## config.mk

```make
export PLATFORM = ihp-sg13g2
export DESIGN_NAME = io_bus_sequencer
export DESIGN_NICKNAME = d
export VERILOG_FILES = /design/src/rtl/io_bus_sequencer.sv
export SDC_FILE = /design/constraint.sdc
export NUM_CORES = 1
export LEC_CHECK = 0
export CAP_MARGIN = 0
export CORE_UTILIZATION = 62
export CTS_BUF_LIST = sg13g2_buf_8
export DETAILED_ROUTE_END_ITERATION = 7
export DONT_BUFFER_PORTS = 1
export PLACE_DENSITY = 0.84
export SYNTH_ARGS = -nofsm -noshare
export SYNTH_HDL_FRONTEND = slang
export SYNTH_SLANG_ARGS = --single-unit
```

## constraint.sdc

```tcl
create_clock -name clk -period 1.75 [get_ports clk]
set_input_delay 0.0875 -clock clk [delete_from_list [all_inputs] [get_ports clk]]
set_output_delay 0.0875 -clock clk [all_outputs]
set_load 0.02 [all_outputs]
```

## src/rtl/io_bus_sequencer.sv

```systemverilog
// Two-requester round-robin sequencer for the shared 8-device I/O decode bus.
// Runs address setup, waits on per-device ready with timeout, and acks completion.
module io_bus_sequencer #(
  parameter int SETUP_CYC = 1,
  parameter int TIMEOUT   = 16,
  parameter int PARK_DEV  = 7
) (
  input  logic        clk,
  input  logic        reset_n,
  input  logic        req0,
  input  logic        req1,
  input  logic        wr0,
  input  logic        wr1,
  input  logic [2:0]  dev0,
  input  logic [2:0]  dev1,
  input  logic [1:0]  reg0,
  input  logic [1:0]  reg1,
  input  logic [15:0] wdata0,
  input  logic [15:0] wdata1,
  output logic        ack0,
  output logic        ack1,
  output logic        err,
  output logic [15:0] rdata,
  output logic        busy,
  output logic [2:0]  io_dev_sel,
  output logic [1:0]  io_reg_sel,
  output logic        io_we,
  output logic [15:0] io_wdata,
  input  logic [15:0] io_rdata,
  input  logic [7:0]  io_ready
);

  localparam logic [7:0] SETUP_N = 8'(SETUP_CYC);
  localparam logic [7:0] TMO_N   = 8'(TIMEOUT);
  localparam logic [2:0] PARK    = 3'(PARK_DEV);

  typedef enum logic [1:0] {
    IDLE,
    SETUP,
    ACCESS,
    DONE
  } state_t;

  state_t      state_q, state_d;
  logic        last_q, last_d;
  logic        gnt_q, gnt_d;
  logic        wr_q, wr_d;
  logic [2:0]  dev_q, dev_d;
  logic [7:0]  cnt_q, cnt_d;
  logic        ack0_q, ack0_d;
  logic        ack1_q, ack1_d;
  logic        err_q, err_d;
  logic [15:0] rdata_q, rdata_d;
  logic        busy_q, busy_d;
  logic [2:0]  sel_q, sel_d;
  logic [1:0]  rsel_q, rsel_d;
  logic        we_q, we_d;
  logic [15:0] wd_q, wd_d;
  logic        win;
  logic        fin;

  always_ff @(posedge clk or negedge reset_n) begin
    if (!reset_n) begin
      state_q <= IDLE;
      last_q  <= 1'b1;
      gnt_q   <= 1'b0;
      wr_q    <= 1'b0;
      dev_q   <= 3'd0;
      cnt_q   <= 8'd0;
      ack0_q  <= 1'b0;
      ack1_q  <= 1'b0;
      err_q   <= 1'b0;
      rdata_q <= 16'h0000;
      busy_q  <= 1'b0;
      sel_q   <= PARK;
      rsel_q  <= 2'd0;
      we_q    <= 1'b0;
      wd_q    <= 16'h0000;
    end else begin
      state_q <= state_d;
      last_q  <= last_d;
      gnt_q   <= gnt_d;
      wr_q    <= wr_d;
      dev_q   <= dev_d;
      cnt_q   <= cnt_d;
      ack0_q  <= ack0_d;
      ack1_q  <= ack1_d;
      err_q   <= err_d;
      rdata_q <= rdata_d;
      busy_q  <= busy_d;
      sel_q   <= sel_d;
      rsel_q  <= rsel_d;
      we_q    <= we_d;
      wd_q    <= wd_d;
    end
  end

  always_comb begin
    state_d = state_q;
    last_d  = last_q;
    gnt_d   = gnt_q;
    wr_d    = wr_q;
    dev_d   = dev_q;
    cnt_d   = cnt_q;
    ack0_d  = 1'b0;
    ack1_d  = 1'b0;
    err_d   = err_q;
    rdata_d = rdata_q;
    sel_d   = sel_q;
    rsel_d  = rsel_q;
    we_d    = we_q;
    wd_d    = wd_q;
    fin     = 1'b0;
    // contention goes to whoever was not served last
    win     = (req0 && req1) ? ~last_q : req1;

    unique case (state_q)
      IDLE: begin
        if (req0 || req1) begin
          state_d = SETUP;
          gnt_d   = win;
          last_d  = win;
          wr_d    = win ? wr1 : wr0;
          dev_d   = win ? dev1 : dev0;
          cnt_d   = 8'd1;
          sel_d   = win ? dev1 : dev0;
          rsel_d  = win ? reg1 : reg0;
          wd_d    = win ? wdata1 : wdata0;
          we_d    = 1'b0;
        end
      end
      SETUP: begin
        if (cnt_q >= SETUP_N) begin
          state_d = ACCESS;
          cnt_d   = 8'd1;
          we_d    = wr_q;
        end else begin
          cnt_d = cnt_q + 8'd1;
        end
      end
      ACCESS: begin
        // ready takes priority over an expiring timeout
        if (io_ready[dev_q]) begin
          fin   = 1'b1;
          err_d = 1'b0;
          if (!wr_q) rdata_d = io_rdata;
        end else if (cnt_q >= TMO_N) begin
          fin     = 1'b1;
          err_d   = 1'b1;
          rdata_d = 16'h0000;
        end else begin
          cnt_d = cnt_q + 8'd1;
        end
        if (fin) begin
          state_d = DONE;
          we_d    = 1'b0;
          sel_d   = PARK;
          ack0_d  = ~gnt_q;
          ack1_d  = gnt_q;
        end
      end
      DONE: begin
        state_d = IDLE;
      end
      default: begin
        state_d = IDLE;
        we_d    = 1'b0;
        sel_d   = PARK;
      end
    endcase

    busy_d = (state_d != IDLE);
  end

  assign ack0       = ack0_q;
  assign ack1       = ack1_q;
  assign err        = err_q;
  assign rdata      = rdata_q;
  assign busy       = busy_q;
  assign io_dev_sel = sel_q;
  assign io_reg_sel = rsel_q;
  assign io_we      = we_q;
  assign io_wdata   = wd_q;

endmodule

```

==> run metrics, run 1 <==
RSZ-0062 raised after global routing no; P_sw 1.45 mW; IO Port Bufs 0; Crit Path Class reg -> reg; post-synthesis average cell area 17.6 um^2; Syn. warnings 1; worst r2r src state_q[0]$_DFF_PN0_; FF-to-FF End io_reg_sel[0]$_DFFE_PN0P_; layout cell share with drive strength beyond 1 6.01%; row count 22; Slew Limit Fails 0; crit path capture type register; flops & latches, synth between 50 and 60; minimum clock period roughly 1.6 ns; setup repair bufs after CTS 0; Synth Cell Area 4610 um^2; Worst Path Buf+Inv 3; final worst path period share 92.5%; Power Dens Cells 895 nW/um^2; crit-path most repeated cell buf_1; critical path depth 7; Design Power 5.14 mW; Max Clk Rate ~0.62 GHz; cell chain of the critical path nor2_1 > and3_1 > buf_1 > buf_1 > a22oi_1 > dlygate4sd3_1 > nand2_1; HP Class in -> reg; drt drc 0; core area 7150 um^2; Starting DRT DRC Count 223; htree depth 4; most frequent cells in the layout nand2_1, dfrbpq_1, dlygate4sd3_1, inv_1, o21ai_1; register area share after synthesis 61.6%; total track usage 10.3%; pins over their fanout limit 1; CTS tree built; hold depth 2; gr ovfl total 0; worst stage delay on the critical path approximately 0.40 ns; crit-path max FO 8; Die Footprint 14700 um^2; Synth Instances 262; Worst setup SP type register; Synth-to-Final Area Change 24.6%; first-pass GRT wire length 15.8 mm; Worst R2R Path Depth 7; Comb pwr share 19.3%; worst skew pair latency approximately 0.22 ns; number of top-level pins 114; vias 2247; clk buf depth 2; Max Cap Viol 0; final RePlAce weighted congestion 0.598; skew final 0.00490 ns; # Taps 0; WP data arrival 1.72 ns; sequential power share 59.2%; remaining antenna violation count after routing 0; # nets final 401; Fin Setup TNS 0 ns; Net Count, Synth 334; worst hold endpoint io_wdata[14]$_DFFE_PN0P_; worst relative slew slack 85.8%; violated checks fanout limit; flop-to-flop setup slack 0.13 ns; Starting Density about 65%; unique cell type count in the Yosys netlist 23; Num Clock Sinks 58; setup violators final 0; post-detail-place hpwl a little under 7 mm; outcome finished with violations; drt total wl 11.2 mm; TritonCTS Buffers 17; Clk pwr share ~22%; hold path start wdata1[14]; Fillers between 200 and 250; Die Height 121 um; switching portion of total power 28.2%; worst endpoint required time 1.86 ns; slowest stage cell, crit path dlygate4sd3_1; clock root cell buf_8; Pint 3.69 mW; clock-pin slew on the worst setup and hold paths 0.03 ns; total iterations of the first detailed-routing run 4; worst slew pin tran 0.355 ns; largest net degree at the start of global routing 29; die width 121 um; Via density a little under 7; P_leak around 140 nW; Hold Vio Cnt, Final 0; vias in the first global route 2108; maximum vdd drop 9.31 mV; delay-heaviest family, CP buffers and inverters; wire per inst 33.5 um; commonest non-fill, non-tap cell in the layout nand2_1; initial antenna violation count 0; ant diodes 0
==> power groups by stage <==
stage | Sequential, mW | Combinational (mW) | Clock, mW
6_report | 3.04 | 0.992 | 1.10
5_1_grt | 3.10 | 1.09 | 1.17
4_1_cts | 3.05 | 0.932 | 1.11
3_5_place_dp | 3.06 | 0.839 | 0
3_3_place_gp | 3.05 | 0.796 | 0
2_1_floorplan | 2.95 | 0.689 | 0
==> cell type report <==
cell class / count / area [um^2] / share of cell area (%)
clock inverter: 6 / 32.7 / 0.569
timing repair buffer: 60 / 800 / 13.9
multi-input combinational: 165 / 1520 / 26.5
sequential: 58 / 2840 / 49.5
inverter: 27 / 147 / 2.56
clock buffer: 17 / 401 / 6.98
==> routing by layer <==
metal,up-vias,wire [um],track usage [%]
Metal1,1066,-,-
Metal2,1071,5570,26.1
Metal3,108,4960,16.0
Metal4,2,633,0.194
Metal5,-,2,0
==> synthesized netlist by cell type <==
cell type,instances,area share [%]
a21oi_1,12,2.4
inv_1,27,3.2
nand4_1,2,0.47
a22oi_1,19,4.5
nand3_1,4,0.79
nand2_1,63,9.9
dfrbpq_1,58,62
and3_1,2,0.55
mux2_1,5,2.0
nor3_1,2,0.39
nand2b_1,7,1.4
nor2_1,6,0.94
a21o_1,3,0.83
or4_1,1,0.31
nor2b_1,4,0.79
a21oi_2,1,0.31
mux4_1,1,0.83
buf_1,10,1.6
buf_4,2,0.63
o21ai_1,26,5.1
or2_1,1,0.20
and2_1,2,0.39
nor4_1,4,0.94
==> metrics by stage <==
step	instances	hold slack, ns	worst slack [ns]	area, um^2	util (%)
2_1_floorplan	262	0.183	0.478	4610	-
3_3_place_gp	263	0.184	0.425	4600	64.4
3_5_place_dp	263	0.187	0.329	4600	64.4
4_1_cts	324	0.000435	0.197	5660	79.2
5_1_grt	333	-0.000157	0.0182	5740	80.4
6_report	333	0.00231	0.130	5740	80.4
==> sequential cells by signal, summed over array words and instances (netlist names) <==
signal / cells
ack0: 1
ack1: 1
busy: 1
cnt_q: 8
dev_q: 3
err: 1
gnt_q: 1
io_dev_sel: 3
io_reg_sel: 2
io_wdata: 16
io_we: 1
last_q: 1
rdata: 16
state_q: 2
wr_q: 1
==> cells by family after synthesis <==
logic type / after synthesis / synth area share [%]
muxes: 6 / 2.79
and+or+nand+nor: 98 / 17.1
buffers and inverters: 39 / 5.39
DFF: 58 / 61.6
AOI/OAI and AO/OA: 61 / 13.1
==> worst register-to-register path, stage by stage (launching register included) <==
cell and delay, ns:
dfrbpq_1 0.22, nor2_1 0.14, and3_1 0.22, buf_1 0.21, buf_1 0.19, a22oi_1 0.09
dlygate4sd3_1 0.40, nand2_1 0.04
==> what timing repair did <==
item                                   CTS  global route
resized for setup                        0             1
setup endpoints to repair                0             1
hold buffers                            38             2
endpoints found under the hold margin   57             2
==> worst max-delay path by stage <==
stage,from,endpoint,slack (ns)
5_1_grt,state_q[0]$_DFF_PN0_,io_reg_sel[0]$_DFFE_PN0P_,0.02
4_1_cts,state_q[0]$_DFF_PN0_,io_reg_sel[0]$_DFFE_PN0P_,0.20
6_report,state_q[0]$_DFF_PN0_,io_reg_sel[0]$_DFFE_PN0P_,0.13
3_3_place_gp,dev_q[2]$_DFFE_PN0P_,cnt_q[4]$_DFFE_PN0P_,0.43
2_1_floorplan,dev_q[2]$_DFFE_PN0P_,rdata[10]$_DFFE_PN0P_,0.48
3_5_place_dp,dev_q[2]$_DFFE_PN0P_,cnt_q[4]$_DFFE_PN0P_,0.33
No activity file was read; power rests on OpenSTA's default activity.
==> inputs of run 2 (changes only) <==
PLACE_DENSITY = 0.88   (was 0.84)
REMOVE_ABC_BUFFERS = 1   (was not set)
==> run 2 against run 1 <==
  * The run still ends with fanout limit unresolved
  * Largest cell class unchanged
  * Clock skew down 0.00072 ns
  * Critical endpoint is now rdata[5]$_DFFE_PN0P_
  * Hold slack better by 0.0070 ns
  * Cell count down 1.2%
  * Via count down 2.4%
  * Sequential share of layout area up 0.99 points
  * Design area down 2.0%
  * Combinational power down 3.9%
  * First-iteration DRC count down 22%
  * Critical path type unchanged
  * Fmax up 4.9%
  * Global-route usage down 0.43 points
==> run metrics, run 2 (synthesis results as in run 1) <==
outcome finished with violations; violated checks fanout limit; setup repair bufs after CTS 0; vias in the first global route 2082; Die Footprint between 10000 and 15000 um^2; post-cts sizing count 0; DR WL Metal3 4.73 mm; design area 5630 um^2; worst slew pin tran 0.350 ns; switching portion of total power between 20 and 30%; Post-DP Area 4610 um^2; crit-path max FO 8; Max Cap Viol 0; worst hold endpoint io_wdata[6]$_DFFE_PN0P_; setup violators final 0; Num Clock Sinks 58; IO Port Bufs 0; Place WS 0.283 ns; Worst setup SP type register; maximum vdd drop a little over 6 mV; vias 2193; Metal2 WL around 5.4 mm; total iterations of the first detailed-routing run 4; Pint 3.66 mW; Comb pwr share 18.7%; first-pass GRT wire length 15.2 mm; # nets final 397; commonest non-fill, non-tap cell in the layout nand2_1; # Taps 0; Slew Limit Fails 0; worst r2r src dev_q[2]$_DFFE_PN0P_; FF-to-FF End rdata[5]$_DFFE_PN0P_; worst relative slew slack 86.0%; P_leak 142 nW; row count 22; Starting Density about 65%; final worst path period share 88.2%; Fin Setup TNS 0 ns; hold depth 2; ant diodes 0; clock-pin slew on the worst setup and hold paths 0.03 ns; Crit Path Class reg -> reg; die width 121 um; minimum clock period 1.54 ns; Worst R2R Path Depth 6; CTS tree built; final RePlAce weighted congestion 0.605; final worst setup slack 0.206 ns; initial antenna violation count 0; number of top-level pins 114; Max Clk Rate 0.648 GHz; drt total wl 10.8 mm; post-detail-place hpwl 6.92 mm; clk buf depth 2; drt drc 0; remaining antenna violation count after routing 0; clock root cell buf_8; HP Class in -> reg; sequential power share 59.8%; worst endpoint required time roughly 1.8 ns; P_sw 1.44 mW; htree depth 4; total track usage 9.84%; gr ovfl total 0; crit path capture type register; RSZ-0062 raised after global routing no; worst skew pair latency 0.22 ns; Power Dens Cells 905 nW/um^2; core area 7150 um^2; Starting DRT DRC Count 174; largest net degree at the start of global routing 37; skew final 0.00418 ns; TritonCTS Buffers 17; pins over their fanout limit 1; Clk pwr share between 20 and 25%; most frequent cells in the layout nand2_1, dfrbpq_1, inv_1, dlygate4sd3_1, o21ai_1; Via density 6.67; cts hold-fix bufs 31; WP data arrival 1.61 ns; Metal4 Routed Length 614 um; hold slack 0.00928 ns; Hold Vio Cnt, Final 0; Die Height between 100 and 150 um; wire per inst about 33 um; layout cell share with drive strength beyond 1 5.47%; Fillers 260; hold path start wdata1[6]; flop-to-flop setup slack 0.21 ns; Synth-to-Final Area Change 22.1%
[run 2: metrics by stage]
step / utilization, % / total power [mW] / std cells
after global routing: 78.8 / 5.33 / 329
after floorplan: - / 3.59 / 250
after global placement: 64.5 / 3.85 / 264
final: 78.8 / 5.09 / 329
after CTS: 77.7 / 5.06 / 318
after detailed placement: 64.5 / 3.90 / 264
[run 2: power groups by stage]
stage | logic (mW) | registers, mW | clock network, mW
floorplan | 0.637 | 2.95 | 0
global placement | 0.797 | 3.05 | 0
detailed placement | 0.845 | 3.05 | 0
CTS | 0.901 | 3.05 | 1.11
global route | 1.07 | 3.10 | 1.16
finish | 0.953 | 3.05 | 1.10
[run 2: worst max-delay path by stage]
| stage | to | startpoint | slack, ns | cells past startpoint |
|---|---|---|---|---|
| 3_3_place_gp | rdata[13]$_DFFE_PN0P_ | dev_q[2]$_DFFE_PN0P_ | 0.39 | 6 |
| 2_1_floorplan | rdata[0]$_DFFE_PN0P_ | dev_q[2]$_DFFE_PN0P_ | 0.45 | 5 |
| 5_1_grt | rdata[5]$_DFFE_PN0P_ | dev_q[2]$_DFFE_PN0P_ | 0.12 | 6 |
| 4_1_cts | rdata[8]$_DFFE_PN0P_ | dev_q[2]$_DFFE_PN0P_ | 0.27 | 6 |
| 3_5_place_dp | rdata[2]$_DFFE_PN0P_ | dev_q[2]$_DFFE_PN0P_ | 0.28 | 6 |
| 6_report | rdata[5]$_DFFE_PN0P_ | dev_q[2]$_DFFE_PN0P_ | 0.21 | 6 |
[run 2: critical path, cell delays in order (launching register included)]
cell      delay [ns]
dfrbpq_1        0.24
mux2_1          0.20
mux4_1          0.20
o21ai_1         0.28
a21oi_2         0.13
buf_1           0.18
o21ai_1         0.16
[run 2: final cells by class]
| cell class | instances | area [um^2] | share of cell area (%) |
|---|---|---|---|
| multi-input cells | 165 | 1520 | 27.0 |
| flip-flops and latches | 58 | 2840 | 50.5 |
| clock buffers | 17 | 401 | 7.12 |
| repair buffers | 56 | 688 | 12.2 |
| clock inverters | 6 | 32.7 | 0.580 |
| inverters | 27 | 147 | 2.61 |
[run 2: metal layers]
metal   part of all wire, %  global-route usage (%)  vias to the layer above
Metal2                   50                    25.8                     1033
Metal3                   44                    14.8                      106
Metal4                  5.7                  0.0969                        0
Metal5                    0                       0                        -
Metal1                    -                       -                     1054
